[config.mk]
export PLATFORM = ihp-sg13g2
export DESIGN_NAME = keyboard_event_ctrl_flat
export DESIGN_NICKNAME = d
export VERILOG_FILES = /design/src/rtl/keyboard_event_ctrl_if.sv /design/src/rtl/keyboard_event_ctrl.sv /design/src/flat_wrapper.sv
export SDC_FILE = /design/constraint.sdc
export NUM_CORES = 1
export LEC_CHECK = 0
export CELL_PAD_IN_SITES_DETAIL_PLACEMENT = 2
export CELL_PAD_IN_SITES_GLOBAL_PLACEMENT = 2
export CORE_UTILIZATION = 49
export DETAILED_ROUTE_END_ITERATION = 8
export DONT_BUFFER_PORTS = 1
export PLACE_DENSITY = 0.91
export SKIP_CTS_REPAIR_TIMING = 1
export SYNTH_ARGS = -nofsm -noshare
export SYNTH_HDL_FRONTEND = slang
export SYNTH_SLANG_ARGS = --single-unit
[constraint.sdc]
create_clock -name clk -period 3 [get_ports clk]
set_input_delay 0.3 -clock clk [delete_from_list [all_inputs] [get_ports clk]]
set_output_delay 0.3 -clock clk [all_outputs]
set_load 0.02 [all_outputs]
[src/rtl/keyboard_event_ctrl_if.sv]
// Byte-stream and CPU register bundle for keyboard_event_ctrl.
// master = receiver/CPU side driving bytes and pops; slave = the controller.
interface keyboard_event_ctrl_if;
   logic [7:0] rx_data;
   logic       rx_valid;
   logic       rd_en;
   logic [7:0] key_status;
   logic [7:0] keycode;

   modport master (
      output rx_data,
      output rx_valid,
      output rd_en,
      input  key_status,
      input  keycode
   );

   modport slave (
      input  rx_data,
      input  rx_valid,
      input  rd_en,
      output key_status,
      output keycode
   );
endinterface

[src/rtl/keyboard_event_ctrl.sv]
// PS/2 scan-code sequencer: prefix parser FSM feeding a first-word-fall-through
// event FIFO that is presented to the CPU as key_status/keycode.
module keyboard_event_ctrl #(
   parameter int unsigned DEPTH_LOG2 = 3,
   parameter int unsigned TIMEOUT    = 100000
) (
   input logic                  clk,
   input logic                  rst,
   keyboard_event_ctrl_if.slave bus
);

   localparam int unsigned             DEPTH     = 1 << DEPTH_LOG2;
   localparam logic [DEPTH_LOG2:0]     DEPTH_CNT = (DEPTH_LOG2 + 1)'(DEPTH);
   localparam logic [19:0]             TMO       = 20'(TIMEOUT);
   localparam logic [2:0]              SKIP_LEN  = 3'd7;

   typedef enum logic [2:0] {
      IDLE,
      EXT,
      BRK,
      EXT_BRK,
      SKIP
   } state_t;

   state_t      state, next_state;
   logic [2:0]  skip_cnt, next_skip;
   logic [19:0] tmo_cnt;
   logic        tmo_hit;

   logic        push;
   logic [9:0]  push_ev;
   logic        err_set;
   logic        bad_byte;

   logic [9:0]            mem [DEPTH];
   logic [DEPTH_LOG2-1:0] wr_ptr, rd_ptr;
   logic [DEPTH_LOG2:0]   count;
   logic                  empty, full;
   logic                  pop_ok, push_ok, ovf_set;
   logic                  ovf_flag, err_flag;
   logic [9:0]            head;

   assign bad_byte = (bus.rx_data == 8'h00) || (bus.rx_data == 8'hFF);
   assign tmo_hit  = (state != IDLE) && !bus.rx_valid && (tmo_cnt == TMO);

   // ---------------------------------------------------------------- parser
   always_ff @(posedge clk) begin
      if (rst) begin
         state    <= IDLE;
         skip_cnt <= '0;
         tmo_cnt  <= '0;
      end else begin
         state    <= next_state;
         skip_cnt <= next_skip;
         if (bus.rx_valid || state == IDLE || tmo_hit)
            tmo_cnt <= '0;
         else
            tmo_cnt <= tmo_cnt + 1'b1;
      end
   end

   always_comb begin
      next_state = state;
      next_skip  = skip_cnt;
      push       = 1'b0;
      push_ev    = '0;
      err_set    = 1'b0;

      if (bus.rx_valid) begin
         unique case (state)
            IDLE: begin
               if (bus.rx_data == 8'hE0) begin
                  next_state = EXT;
               end else if (bus.rx_data == 8'hF0) begin
                  next_state = BRK;
               end else if (bus.rx_data == 8'hE1) begin
                  next_state = SKIP;
                  next_skip  = SKIP_LEN;
               end else if (bad_byte) begin
                  err_set = 1'b1;
               end else begin
                  push    = 1'b1;
                  push_ev = {2'b00, bus.rx_data};
               end
            end
            EXT: begin
               if (bus.rx_data == 8'hE0) begin
                  next_state = EXT;
               end else if (bus.rx_data == 8'hF0) begin
                  next_state = EXT_BRK;
               end else if (bad_byte) begin
                  err_set    = 1'b1;
                  next_state = IDLE;
               end else begin
                  push       = 1'b1;
                  push_ev    = {2'b10, bus.rx_data};
                  next_state = IDLE;
               end
            end
            BRK: begin
               next_state = IDLE;
               if (bad_byte) begin
                  err_set = 1'b1;
               end else begin
                  push    = 1'b1;
                  push_ev = {2'b01, bus.rx_data};
               end
            end
            EXT_BRK: begin
               next_state = IDLE;
               if (bad_byte) begin
                  err_set = 1'b1;
               end else begin
                  push    = 1'b1;
                  push_ev = {2'b11, bus.rx_data};
               end
            end
            SKIP: begin
               // Pause payload is swallowed whole; only its last byte emits.
               next_skip = skip_cnt - 1'b1;
               if (skip_cnt == 3'd1) begin
                  push       = 1'b1;
                  push_ev    = {2'b00, 8'hE1};
                  next_state = IDLE;
               end
            end
            default: begin
               next_state = IDLE;
            end
         endcase
      end else if (tmo_hit) begin
         next_state = IDLE;
         err_set    = 1'b1;
      end
   end

   // ------------------------------------------------------------------ FIFO
   assign empty   = (count == '0);
   assign full    = (count == DEPTH_CNT);
   assign pop_ok  = bus.rd_en && !empty;
   assign push_ok = push && (!full || pop_ok);
   assign ovf_set = push && full && !pop_ok;

   always_ff @(posedge clk) begin
      if (!rst && push_ok)
         mem[wr_ptr] <= push_ev;
   end

   always_ff @(posedge clk) begin
      if (rst) begin
         wr_ptr <= '0;
         rd_ptr <= '0;
         count  <= '0;
      end else begin
         if (push_ok)
            wr_ptr <= wr_ptr + 1'b1;
         if (pop_ok)
            rd_ptr <= rd_ptr + 1'b1;
         unique case ({push_ok, pop_ok})
            2'b10:   count <= count + 1'b1;
            2'b01:   count <= count - 1'b1;
            default: count <= count;
         endcase
      end
   end

   // Set beats clear when both land on the same edge.
   always_ff @(posedge clk) begin
      if (rst) begin
         ovf_flag <= 1'b0;
         err_flag <= 1'b0;
      end else begin
         if (ovf_set)
            ovf_flag <= 1'b1;
         else if (pop_ok)
            ovf_flag <= 1'b0;
         if (err_set)
            err_flag <= 1'b1;
         else if (pop_ok)
            err_flag <= 1'b0;
      end
   end

   // --------------------------------------------------------------- outputs
   assign head           = mem[rd_ptr];
   assign bus.keycode    = empty ? 8'h00 : head[7:0];
   assign bus.key_status = {3'b000, err_flag, ovf_flag, !empty,
                            empty ? 2'b00 : head[9:8]};

endmodule

[src/flat_wrapper.sv]
// flat-port wrapper written by rule: the top's interface ports become plain ports
module keyboard_event_ctrl_flat 
#(
   parameter int unsigned DEPTH_LOG2 = 3,
   parameter int unsigned TIMEOUT    = 100000
)
  (clk, rst, bus_rx_data, bus_rx_valid, bus_rd_en, bus_key_status, bus_keycode);
  keyboard_event_ctrl_if bus_i ();
  input logic clk;
  input logic rst;
  input wire logic [$bits(bus_i.rx_data)-1:0] bus_rx_data;
  input wire logic [$bits(bus_i.rx_valid)-1:0] bus_rx_valid;
  input wire logic [$bits(bus_i.rd_en)-1:0] bus_rd_en;
  output wire logic [$bits(bus_i.key_status)-1:0] bus_key_status;
  output wire logic [$bits(bus_i.keycode)-1:0] bus_keycode;
  assign bus_i.rx_data = bus_rx_data;
  assign bus_i.rx_valid = bus_rx_valid;
  assign bus_i.rd_en = bus_rd_en;
  assign bus_key_status = bus_i.key_status;
  assign bus_keycode = bus_i.keycode;
  keyboard_event_ctrl #(.DEPTH_LOG2(DEPTH_LOG2), .TIMEOUT(TIMEOUT)) u_core (.clk(clk), .rst(rst), .bus(bus_i));
endmodule
After elaboration in Yosys (flattened, before gate mapping)
Memories as Yosys holds them, arrays and structs flattened. A register that Yosys moved wholly into a read port is not among the register bits.
Index checks and enable logic that the tools add are counted.
- bits in registers: 38
- memory bits (writable): 80
- bits of input ports: 12
- output and inout port bits: 16
- word-level logic and storage cells: 115
- memories kept: 1
- memories (memory ; depth ; width ; read ports ; clocked after Yosys merged registers in ; write ports ; RTL line ; RTL):
    u_core.mem ; 8 ; 10 ; 1 ; 1 ; 1 ; keyboard_event_ctrl.sv:35 ; logic [9:0] mem [DEPTH];
- $add $sub $neg: 6
- eq/ne operators: 18
- muxes and demuxes: 53
- reduce and logical (&&, ||, !) cells: 29
- operators with widths (operator ; count):
    10-bit two-way mux ; 8
    10-bit one-hot mux with 5 select lines ; 1
    3-bit two-way mux ; 12
    8-bit == test, second input constant ; 4
    8-bit two-way mux ; 3
    1-bit two-way mux ; 21
    20-bit by 1-bit adder with 20-bit output, second input constant ; 1
    20-bit by 17-bit == test with 1-bit output, second input constant ; 1
    2-bit nonzero test ; 5
    9-bit two-way mux ; 1
    3-bit one-hot mux with 3 select lines ; 1
    8-bit logical NOT ; 1
    4-bit one-hot mux with 2 select lines ; 1
    1-bit logical AND ; 7
    3-bit by 1-bit adder with 3-bit output, second input constant ; 2
    3-bit by 1-bit == test with 1-bit output, second input constant ; 2
    3-bit by 2-bit == test with 1-bit output, second input constant ; 2
    2-bit inequality test, second input constant ; 3
    3-bit one-hot mux with 2 select lines ; 1
    1-bit logical NOT ; 5
    5-bit inequality test, second input constant ; 1
    5-bit AND reduction ; 1
    4-bit by 1-bit adder with 4-bit output, second input constant ; 1
    4-bit == test, second input constant ; 1
    other kinds (15) ; 20

Depth between registers and ports, before layout
Gate-level depths: netlist (run 1).
- depth in word-level cells: 12
- gate-level depth with buffers: 10
- depth with buffers taken out: 6

Least setup slack after synthesis (run 1)
No wires, ideal clock.
- path kind: in2reg
- start: in bus_rx_data[0]
- end: mem u_core.mem[0][5]
- library setup time: 0.123 ns
- data arrival time: 1.508 ns
- required time: 2.877 ns
- slack: 1.369 ns
- stages on the path: 10
- buffers on the path: 4
- path through: buf_8 > or4_1 > buf_2 > o21ai_1 > a221oi_1 > o21ai_1 > buf_8 > nand2b_2 > buf_8 > mux2_1
- word-level cells in the longest chain between the ends: 12
- elaborated cells between the ends (all ways): 29
- those cells by class: eq/ne: 4; mux: 21; reduce/logical: 4
- ends and longest elaborated chain (what ; RTL line ; RTL):
    start, declared ; flat_wrapper.sv:11 ; input wire logic [$bits(bus_i.rx_data)-1:0] bus_rx_data;
    8-bit == test or 8-bit logical NOT (tied branches) ; keyboard_event_ctrl.sv:43 ; assign bad_byte = (bus.rx_data == 8'h00) || (bus.rx_data == 8'hFF);
    1-bit logical OR ; keyboard_event_ctrl.sv:43 ;
    1-bit two-way mux ; n/a ;
    1-bit two-way mux ; keyboard_event_ctrl.sv:76 ; end else if (bus.rx_data == 8'hE1) begin
    1-bit two-way mux ; keyboard_event_ctrl.sv:74 ; end else if (bus.rx_data == 8'hF0) begin
    1-bit two-way mux ; keyboard_event_ctrl.sv:72 ; if (bus.rx_data == 8'hE0) begin
    1-bit one-hot mux with 4 select lines ; keyboard_event_ctrl.sv:70 ; unique case (state)
    1-bit two-way mux ; keyboard_event_ctrl.sv:69 ; if (bus.rx_valid) begin
    1-bit logical AND ; keyboard_event_ctrl.sv:141 ; assign push_ok = push && (!full || pop_ok);
    1-bit logical AND ; keyboard_event_ctrl.sv:145 ; if (!rst && push_ok)
    1-bit two-way mux ; keyboard_event_ctrl.sv:145 ;
    1-bit two-way mux (not written as such) ; keyboard_event_ctrl.sv:146 ; mem[wr_ptr] <= push_ev;
    end, declared ; keyboard_event_ctrl.sv:35 ;
Several ways; a longest one is shown, not always the timed one.

Worst setup path in the final report (run 1)
- start: reg u_core.state[2]
- end: mem u_core.mem[3][7]
- word-level cells in the longest chain between the ends: 8
- elaborated cells between the ends (all ways): 14
- those cells by class: eq/ne: 4; mux: 6; reduce/logical: 4
- ends and longest elaborated chain (what ; RTL line ; RTL):
    start, declared ; keyboard_event_ctrl.sv:25 ; state_t state, next_state;
    start signal, assigned ; keyboard_event_ctrl.sv:53 ; state <= next_state;
    3-bit by 2-bit == test with 1-bit output ; keyboard_event_ctrl.sv:70 ;
    2-bit OR reduction (no source line) ; n/a ;
    1-bit one-hot mux with 4 select lines ; keyboard_event_ctrl.sv:70 ;
    1-bit two-way mux ; keyboard_event_ctrl.sv:69 ;
    1-bit logical AND ; keyboard_event_ctrl.sv:141 ;
    1-bit logical AND ; keyboard_event_ctrl.sv:145 ;
    1-bit two-way mux ; keyboard_event_ctrl.sv:145 ;
    1-bit two-way mux (not written as such) ; keyboard_event_ctrl.sv:146 ;
Several ways; a longest one is shown, not always the timed one.

==> impl_metrics.tcl, run 1 <==
set metrics [dict create \
    wl_metal3_mm 9.258 \
    ys_types 35 \
    ys_warn_count 1 \
    place.gp.congestion 0.4567 \
    grtUsageTotal 0.09738 \
    p_per_area_nw_per_um2 382.3 \
    grt_first_pass_wirelength_mm 36.96 \
    rows 39 \
    core_area_sq_um 22150 \
    violations "negative hold slack, max-fanout violations" \
    metal4_wirelength_um 642 \
    ioPinCount 28 \
    setup_slack_ps 630.9 \
    htree_levels 5 \
    clkTransAtPathRegs_ps 30 \
    clk_latency_ps 370 \
    metal2_length_mm 13.94 \
    die_y_um 185.5 \
    drv_cap 0 \
    finalSetupViolCount 0 \
    hold_path.class "input pin to flip-flop" \
    grt_max_degree 29 \
    die_w_um 185.5 \
    end_kind "flip-flop" \
    grt_setup_unrepaired "no" \
    hold_viol 1 \
    hold_ws_ps -4.923 \
    rr_startpoint "u_core.state[2]$_SDFFE_PP0P_" \
    arrival_ps 2610 \
    ff2ff_path_depth 8 \
    critPathLaunchType "flip-flop" \
    regToRegSetupSlack_ps 630 \
    numCtsBuffers 49 \
    drtAntennaViolNets 0 \
    drc 0 \
    clock_sinks 121 \
    crit_path_max_fanout 7 \
    synth_area_leaders "dfrbpq_1 (53%), mux2_1 (14%), mux4_1 (6.9%)" \
    first_pass_iters 4 \
    syn_inst 518 \
    worst-setup-path-type "flip-flop to flip-flop" \
    ys_ff_latch 121 \
    final.period_utilization 0.7897 \
    tightest_slew_ps 804.9 \
    drt_iter0_drc 239 \
    grt_overflow 0 \
    taps 0 \
    ys_seq_area_frac 0.5340 \
    fin_util 0.5984 \
    start_util 0.5012 \
    fin_tns_setup_ps 0 \
    diodes 0 \
    port-buffer-count 0 \
    wl_mm 23.85 \
    slew_viol_final 0 \
    nNetsFinal 686 \
    cpMaxStageDelayCell "nor4_2" \
    r2r_end "u_core.mem[3][7]$_DFFE_PP_" \
    slowest_delay_ps 580 \
    cts_tree "done" \
    cp-endpoint "u_core.mem[3][7]$_DFFE_PP_" \
    outcome "finished, violations left" \
    path_cells "buf_1 -> and2_1 -> nand4_1 -> o21ai_1 -> o21ai_1 -> nor4_2 -> buf_1 -> mux2_1" \
    syn2layout_area_growth_pct 19.40 \
    synth_area_leader_cell "dfrbpq_1" \
    vias 4266 \
    synth_area_sq_um 11100 \
    grt_pass1_vias 4790 \
    fmaxAchievable_mhz 422.1 \
    yosys.area.top_type_share 0.5340 \
    drv_fanout 1 \
    dp_hpwl_mm 14.91 \
    irDropWorstVdd_mv 7.538 \
    fin_skew_ps 7.887 \
    startpoint "u_core.state[2]$_SDFFE_PP0P_" \
    final_cell_mix "dfrbpq_1 (121), tiehi (121), mux2_1 (87)" \
    p_leak_nw 634.7 \
    antenna_found_initial 0 \
    clockBufferDepth 3 \
    power_mw 5.067 \
    relSlewSlack 0.6790 \
    period_needed_ps 2369 \
    place_ws_ps 664.3 \
    cts-root-buf "buf_8" \
    layout-drive-gt1-share 0.08689 \
    routedWlPerCell_um 35.12 \
    viasPerCell 6.283 \
    fp.dieArea_sq_um 34410 \
    cp.required_ps 3240 \
    avgSynthCellArea_sq_um 21.43 \
]
==> worst max-delay path, delay by kind of cell (launching register included) <==
kind                   cells  cell delay [ps]
flip-flops                 1              210
AO/OA/AOI/OAI              2              380
multiplexers               1              230
AND/OR/NAND/NOR            3              940
buffers and inverters      2              480
==> sequential cells by signal, indices dropped and copies added, names as in the netlist, named ones only <==
register         flops
u_core.tmo_cnt      20
u_core.mem          80
u_core.skip_cnt      3
u_core.state         3
u_core.err_flag      1
u_core.count         4
u_core.ovf_flag      1
u_core.wr_ptr        3
u_core.rd_ptr        3
==> Yosys cell counts <==
cell and count:
buf_2 6, nand2b_2 1, or4_1 4, or2_1 2, nor2b_2 1, nand4_1 8, buf_4 4, a21o_1 2
o21ai_1 12, xnor2_1 7, and2_1 8, mux4_1 20, nor3_2 3, nor2_2 1, nor2b_1 11, buf_8 8
a21oi_1 23, nand2b_1 15, mux2_1 87, xor2_1 15, inv_1 12, or3_1 3, tiehi 1, tielo 1
nand3_1 14, nand3b_1 1, nor4_1 7, and4_1 4, nor3_1 10, nor4_2 3, nor2_1 41, dfrbpq_1 121
nand2_1 34, a221oi_1 2, buf_1 26
==> area by class of cell <==
class	instances	area, sq um
Fill cell	1183	8894
Timing Repair Buffer	27	215.9
Clock buffer	49	1504
Tie cell	124	899.9
Clock inverter	7	38.10
Multi-Input combinational cell	339	4603
Sequential cell	121	5928
Inverter	12	65.32
==> power by group <==
part | switching, mW | internal, mW
clock network | 0.673 | 1.59
logic | 0.213 | 0.179
registers | 0.0617 | 2.35
==> through the flow <==
step	cells	instance area (sq um)	hold WS [ps]
2_1_floorplan	640	11990	280.3
5_1_grt	679	13250	10.39
3_5_place_dp	621	11680	310.7
3_3_place_gp	621	11680	293.6
4_1_cts	677	13220	-19.82
6_report	679	13250	-4.923
==> per-layer routing <==
layer   up-vias  GRT usage  part of all wire
Metal1     2127          -                 -
Metal2     2071     0.2630              0.58
Metal3       68     0.1350              0.39
Metal4        0   0.005859             0.027
Metal5        -          0                 0
==> how the worst min path moves through the flow <==
stage	from	endpoint	slack [ps]	cells after the start
3_5_place_dp	u_core.skip_cnt[2]$_SDFFE_PP0P_	u_core.skip_cnt[2]$_SDFFE_PP0P_	310	2
5_1_grt	rst	flip-flop	10	1
3_3_place_gp	u_core.skip_cnt[2]$_SDFFE_PP0P_	u_core.skip_cnt[2]$_SDFFE_PP0P_	290	2
6_report	rst	u_core.state[1]$_SDFFE_PP0P_	-5	1
4_1_cts	rst	u_core.count[3]$_SDFFE_PP0P_	-20	1
2_1_floorplan	u_core.skip_cnt[2]$_SDFFE_PP0P_	u_core.skip_cnt[2]$_SDFFE_PP0P_	280	2
==> cells by family after synthesis <==
family                    share of synthesized area
and+or+nand+nor                              0.1415
DFF                                          0.5340
muxes                                        0.2109
buffers and inverters                       0.05002
AOI/OAI and AO/OA                           0.03351
xor gates and xnor gates                    0.02877
other                                      0.001308
No activity file was read; power rests on OpenSTA's default activity.
==> inputs of run 2 (changes only) <==
--- a/config.mk
+++ b/config.mk
@@ -7,10 +7,10 @@
 export LEC_CHECK = 0
 export CELL_PAD_IN_SITES_DETAIL_PLACEMENT = 2
 export CELL_PAD_IN_SITES_GLOBAL_PLACEMENT = 2
-export CORE_UTILIZATION = 49
+export CORE_UTILIZATION = 41
 export DETAILED_ROUTE_END_ITERATION = 8
 export DONT_BUFFER_PORTS = 1
-export PLACE_DENSITY = 0.91
+export PLACE_DENSITY = 0.81
 export SKIP_CTS_REPAIR_TIMING = 1
 export SYNTH_ARGS = -nofsm -noshare
 export SYNTH_HDL_FRONTEND = slang
==> constraint.sdc (replaced) <==
create_clock -name clk -period 2 [get_ports clk]
set_input_delay 0.2 -clock clk [delete_from_list [all_inputs] [get_ports clk]]
set_output_delay 0.2 -clock clk [all_outputs]
set_load 0.02 [all_outputs]
==> run 2 against run 1 <==
  * The flow still finishes with violations (negative hold slack, max-fanout violations)
  * Cell area grew 0.92%
  * Sequential power increased by 50%
  * First-iteration DRC count decreased by 11%
  * Clock skew up 7.4 ps
  * Total power up 49%
  * Combinational power increased by 47%
  * Critical path type is now flip-flop to primary output
==> impl_metrics.tcl, run 2 (same netlist as run 1, synthesis figures left out) <==
set metrics [dict create \
    cpMaxStageDelayCell "dfrbpq_1" \
    finalSetupViolCount 0 \
    fin_skew_ps 15.33 \
    port-buffer-count 0 \
    clock_sinks 121 \
    diodes 0 \
    largest-register "u_core.mem" \
    stdcell_area_sq_um 13380 \
    antenna_found_initial 0 \
    wl_mm 22.56 \
    drc 0 \
    register_area_sq_um 5928 \
    grt_first_pass_wirelength_mm 35.02 \
    cts_tree "done" \
    dp_hpwl_mm 15.62 \
    largest_reg_flops 80 \
    metal4_wirelength_um 257 \
    end_kind "primary output" \
    grt_overflow 0 \
    metal2_length_mm 13.33 \
    arrival_ps 1660 \
    ioPinCount 28 \
    regToRegSetupSlack_ps 230 \
    fin_util 0.5013 \
    grt_setup_unrepaired "no" \
    final.period_utilization 0.9294 \
    slew_viol_final 0 \
    start_util 0.4160 \
    wl_metal3_mm 8.976 \
    fp.dieArea_sq_um 39820 \
    min_to "u_core.state[0]$_SDFFE_PP0P_" \
    critPathLaunchType "flip-flop" \
    hold_viol 1 \
    reg.largest.list "u_core.mem (80), u_core.tmo_cnt (20), u_core.count (4)" \
    core_area_sq_um 26680 \
    violations "negative hold slack, max-fanout violations" \
    relSlewSlack 0.7862 \
    drv_fanout 2 \
    clk_latency_ps 380 \
    p_leak_nw 907.1 \
    dpl_cell_area_sq_um 11800 \
    r2r_end "u_core.mem[5][5]$_DFFE_PP_" \
    final_cell_mix "dfrbpq_1 (121), tiehi (121), mux2_1 (87)" \
    grtUsageTotal 0.07880 \
    path_cells "buf_8 -> buf_2 -> mux4_1 -> nand2_1 -> a21oi_1" \
    drtAntennaViolNets 0 \
    final_cells 692 \
    die_y_um 199.5 \
    place.gp.congestion 0.4586 \
    min-delay-start "bus_rx_data[0]" \
    numCtsBuffers 49 \
    taps 0 \
    multi_input_area_sq_um 4603 \
    viasPerCell 6.004 \
    layout-drive-gt1-share 0.09538 \
    place_ws_ps 192.0 \
    p_per_area_nw_per_um2 564.1 \
    routedWlPerCell_um 32.60 \
    vias 4155 \
    rows 43 \
    ff2ff_path_depth 8 \
    grt_pass1_vias 4629 \
    grt_max_degree 29 \
    syn2layout_area_growth_pct 20.50 \
    highest_layer "Metal4" \
    die_w_um 199.5 \
    cp.required_ps 1800 \
    irDropWorstVdd_mv 12.96 \
    drt_iter0_drc 213 \
    fin_tns_setup_ps 0 \
    rr_startpoint "u_core.skip_cnt[0]$_SDFFE_PP0P_" \
    clkTransAtPathRegs_ps 20 \
    slowest_delay_ps 410 \
    whs_path_depth 2 \
    hold_path.class "input pin to flip-flop" \
    clockBufferDepth 3 \
    drv_cap 0 \
    worst-setup-path-type "flip-flop to primary output" \
    fmaxAchievable_mhz 538.0 \
    htree_levels 5 \
    first_pass_iters 4 \
    period_needed_ps 1859 \
    nNetsFinal 699 \
    tightest_slew_ps 536.1 \
    hold_ws_ps -6.383 \
    dp.cells 634 \
    crit_path_max_fanout 8 \
    cts-root-buf "buf_8" \
    outcome "finished, violations left" \
    fillCellCount 1558 \
    setup_slack_ps 141.3 \
]
[run 2: changes by cell type in the layout (fill, tap and decap cells not counted), sizes merged]
| cell | previous run | this run |
|---|---|---|
| buf | 74 | 87 |
[run 2: power breakdown]
part           total, mW  switching, mW  internal [mW]
logic              0.578          0.304          0.274
registers           3.62         0.0913           3.53
clock network       3.34          0.966           2.38
total               7.55           1.36           6.18
[run 2: critical path, delay by kind of cell (launching register included)]
family	cells	cell delay, ps
muxes	1	210
DFF	1	410
AOI/OAI and AO/OA	1	250
buffers and inverters	2	320
and+or+nand+nor	1	100
[run 2: area by class of cell]
cell class                 count  share of cell area
sequential                   121              0.4432
multi-input combinational    339              0.3441
clock buffer                  49              0.1125
tie                          124             0.06728
timing repair buffer          40             0.02523
inverter                      12            0.004883
clock inverter                 7            0.002849
[run 2: worst max path at each step]
| stage | startpoint | to | slack, ps | cells after the start |
|---|---|---|---|---|
| 4_1_cts | flip-flop | bus_keycode[4] | 90 | 5 |
| 3_5_place_dp | bus_rx_data[1] | u_core.mem[5][8]$_DFFE_PP_ | 190 | 8 |
| 5_1_grt | u_core.skip_cnt[0]$_SDFFE_PP0P_ | u_core.mem[1][4]$_DFFE_PP_ | 10 | 8 |
| 2_1_floorplan | bus_rx_data[0] | u_core.mem[0][5]$_DFFE_PP_ | 470 | 10 |
| 6_report | flip-flop | bus_keycode[4] | 140 | 5 |
| 3_3_place_gp | bus_rx_data[1] | u_core.mem[5][4]$_DFFE_PP_ | 180 | 8 |
[run 2: routing by layer]
metal   vias to the layer above  track usage
Metal5                        -            0
Metal4                        0     0.001002
Metal3                       47       0.1125
Metal2                     1950       0.2123
Metal1                     2158            -
[run 2: through the flow]
| stage | total power [mW] | hold WS (ps) |
|---|---|---|
| 6_report | 7.546 | -6.383 |
| 5_1_grt | 7.792 | 7.025 |
| 4_1_cts | 7.566 | -111.2 |
| 3_5_place_dp | 4.207 | 269.9 |
| 3_3_place_gp | 4.175 | 264.7 |
| 2_1_floorplan | 4.069 | 280.3 |
==> inputs of run 3 (changes only) <==
--- a/config.mk
+++ b/config.mk
@@ -5,9 +5,10 @@
 export SDC_FILE = /design/constraint.sdc
 export NUM_CORES = 1
 export LEC_CHECK = 0
+export ABC_AREA = 1
 export CELL_PAD_IN_SITES_DETAIL_PLACEMENT = 2
 export CELL_PAD_IN_SITES_GLOBAL_PLACEMENT = 2
-export CORE_UTILIZATION = 41
+export CORE_UTILIZATION = 37
 export DETAILED_ROUTE_END_ITERATION = 8
 export DONT_BUFFER_PORTS = 1
 export PLACE_DENSITY = 0.81
==> run 3 against run 2 <==
  * The run ends with max-fanout violations unresolved
  * Synthesized cell count up 39%
  * Clock power about the same
  * Sequential share of layout area down 0.46 points
  * Fmax down 0.18%
  * Sequential cell count unchanged
  * Critical endpoint is now u_core.mem[5][7]$_DFFE_PP_
  * Highest routed layer unchanged
==> impl_metrics.tcl, run 3 <==
set metrics [dict create \
    outcome "finished, violations left" \
    violations "max-fanout violations" \
    grt_overflow 0 \
    synth_area_leader_cell "dfrbpq_1" \
    ys_ff_latch 121 \
    fp.dieArea_sq_um 42770 \
    p_leak_nw 1028 \
    port-buffer-count 0 \
    start_util 0.3747 \
    synth_common_cells "o21ai_1 (132), dfrbpq_1 (121), nand2_1 (105)" \
    synth_area_sq_um 10920 \
    place.gp.congestion 0.4809 \
    largest-register "u_core.mem" \
    hold_path.class "input pin to flip-flop" \
    grtUsageTotal 0.07828 \
    ys_seq_area_frac 0.5427 \
    rows 45 \
    hold_viol 0 \
    drtAntennaViolNets 0 \
    yosys.area.top_type_share 0.5427 \
    fin_skew_ps 9.957 \
    clkTransAtPathRegs_ps 30 \
    finalSetupViolCount 0 \
    fin_util 0.4637 \
    clk_latency_ps 370 \
    numCtsBuffers 49 \
    cts-root-buf "buf_8" \
    cts_tree "done" \
    critPathLaunchType "flip-flop" \
    p_per_area_nw_per_um2 572.0 \
    relSlewSlack 0.7639 \
    die_w_um 206.8 \
    slew_viol_final 0 \
    drc 0 \
    grt_max_degree 19 \
    avgSynthCellArea_sq_um 15.21 \
    arrival_ps 2080 \
    syn_inst 718 \
    grt_first_pass_wirelength_mm 38.37 \
    ioPinCount 28 \
    layout-drive-gt1-share 0.08811 \
    drv_fanout 2 \
    reg.largest.list "u_core.mem (80), u_core.tmo_cnt (20), u_core.count (4)" \
    drv_cap 0 \
    dp_hpwl_mm 17.99 \
    clock_sinks 121 \
    final_common_cell "o21ai_1" \
    htree_levels 5 \
    largest_reg_flops 80 \
    metal2_length_mm 14.47 \
    synth_area_leaders "dfrbpq_1 (54%), o21ai_1 (11%), nand2_1 (7.0%)" \
    first_pass_iters 4 \
    antenna_found_initial 0 \
    nNetsFinal 915 \
    ys_types 31 \
    die_y_um 206.8 \
    tightest_slew_ps 591.9 \
    routedWlPerCell_um 27.07 \
    diodes 0 \
    grt_pass1_vias 5638 \
    worst-setup-path-type "flip-flop to flip-flop" \
    hold_ws_ps 10.77 \
    vias 5292 \
    fmaxAchievable_mhz 537.0 \
    wl_mm 24.58 \
    viasPerCell 5.828 \
    clockBufferDepth 3 \
    yosysMostFrequentCell "o21ai_1" \
    irDropWorstVdd_mv 11.82 \
    crit_path_max_fanout 7 \
    end_kind "flip-flop" \
    period_needed_ps 1862 \
    taps 0 \
    ys.flop_type "dfrbpq_1" \
    cp.required_ps 2220 \
    syn2layout_area_growth_pct 23.74 \
    core_area_sq_um 29150 \
    drt_iter0_drc 242 \
    final_cell_mix "o21ai_1 (132), dfrbpq_1 (121), tiehi (121)" \
    ys_warn_count 1 \
    final.period_utilization 0.9310 \
    metal4_wirelength_um 553 \
    wl_metal3_mm 9.549 \
]
==> run 3: routing by layer <==
layer / vias to the layer above / track usage / part of all wire
Metal5: - / 0 / 0
Metal4: 0 / 0.001353 / 0.023
Metal3: 87 / 0.1091 / 0.39
Metal2: 2482 / 0.2142 / 0.59
Metal1: 2723 / - / -
==> run 3: layout make-up <==
class	count	area, sq um
fill	1905	15630
multi-input combinational	470	4222
timing repair buffer	58	477.2
clock buffer	49	1504
clock inverter	7	38.10
inverter	79	446.3
tie	124	899.9
sequential	121	5928
==> run 3: path summary, 6_finish.rpt <==
path                           startpoint                       endpoint  slack (ps)  cells past startpoint
min                                   rst  u_core.tmo_cnt[19]$_SDFF_PP0_          10                      3
max reg2reg  u_core.state[1]$_SDFFE_PP0P_     u_core.mem[5][7]$_DFFE_PP_         140                     12
min reg2reg  u_core.tmo_cnt[0]$_SDFF_PP0_   u_core.tmo_cnt[0]$_SDFF_PP0_         290                      1
max          u_core.state[1]$_SDFFE_PP0P_     u_core.mem[5][7]$_DFFE_PP_         140                     12
==> run 3: worst max-delay path: stages, from the launching register on <==
cell and delay, ps:
dfrbpq_1 210, nor2_2 80, inv_1 100, nor2_2 130, inv_1 60, a21oi_1 100
o21ai_1 100, a21oi_2 110, nand2_2 100, nor3_2 160, nand3_1 300, buf_4 180
o21ai_1 100
==> run 3: cells by family after synthesis <==
group / synth area share
AOI/OAI and AO/OA: 0.1611
xor gates and xnor gates: 0.001329
buffers and inverters: 0.07259
DFF: 0.5427
muxes: 0.01827
other: 0.001329
and+or+nand+nor: 0.2027
==> run 3: where the power goes <==
| part | internal (mW) | switching (mW) | total (mW) |
|---|---|---|---|
| clock network | 2.38 | 0.946 | 3.32 |
| registers | 3.61 | 0.0897 | 3.70 |
| logic | 0.211 | 0.497 | 0.708 |
| total | 6.20 | 1.53 | 7.73 |
==> run 3: metrics by stage <==
stage,total power [mW],setup slack [ps],cell area (sq um),TNS (ps),cells
6_report,7.731,138.0,13520,0,908
5_1_grt,8.010,-43.60,13520,-125.2,908
4_1_cts,7.759,-14.07,13380,-17.98,898
3_5_place_dp,4.402,125.8,11840,0,842
3_3_place_gp,4.352,245.5,11840,0,842
2_1_floorplan,4.189,434.8,11810,0,840
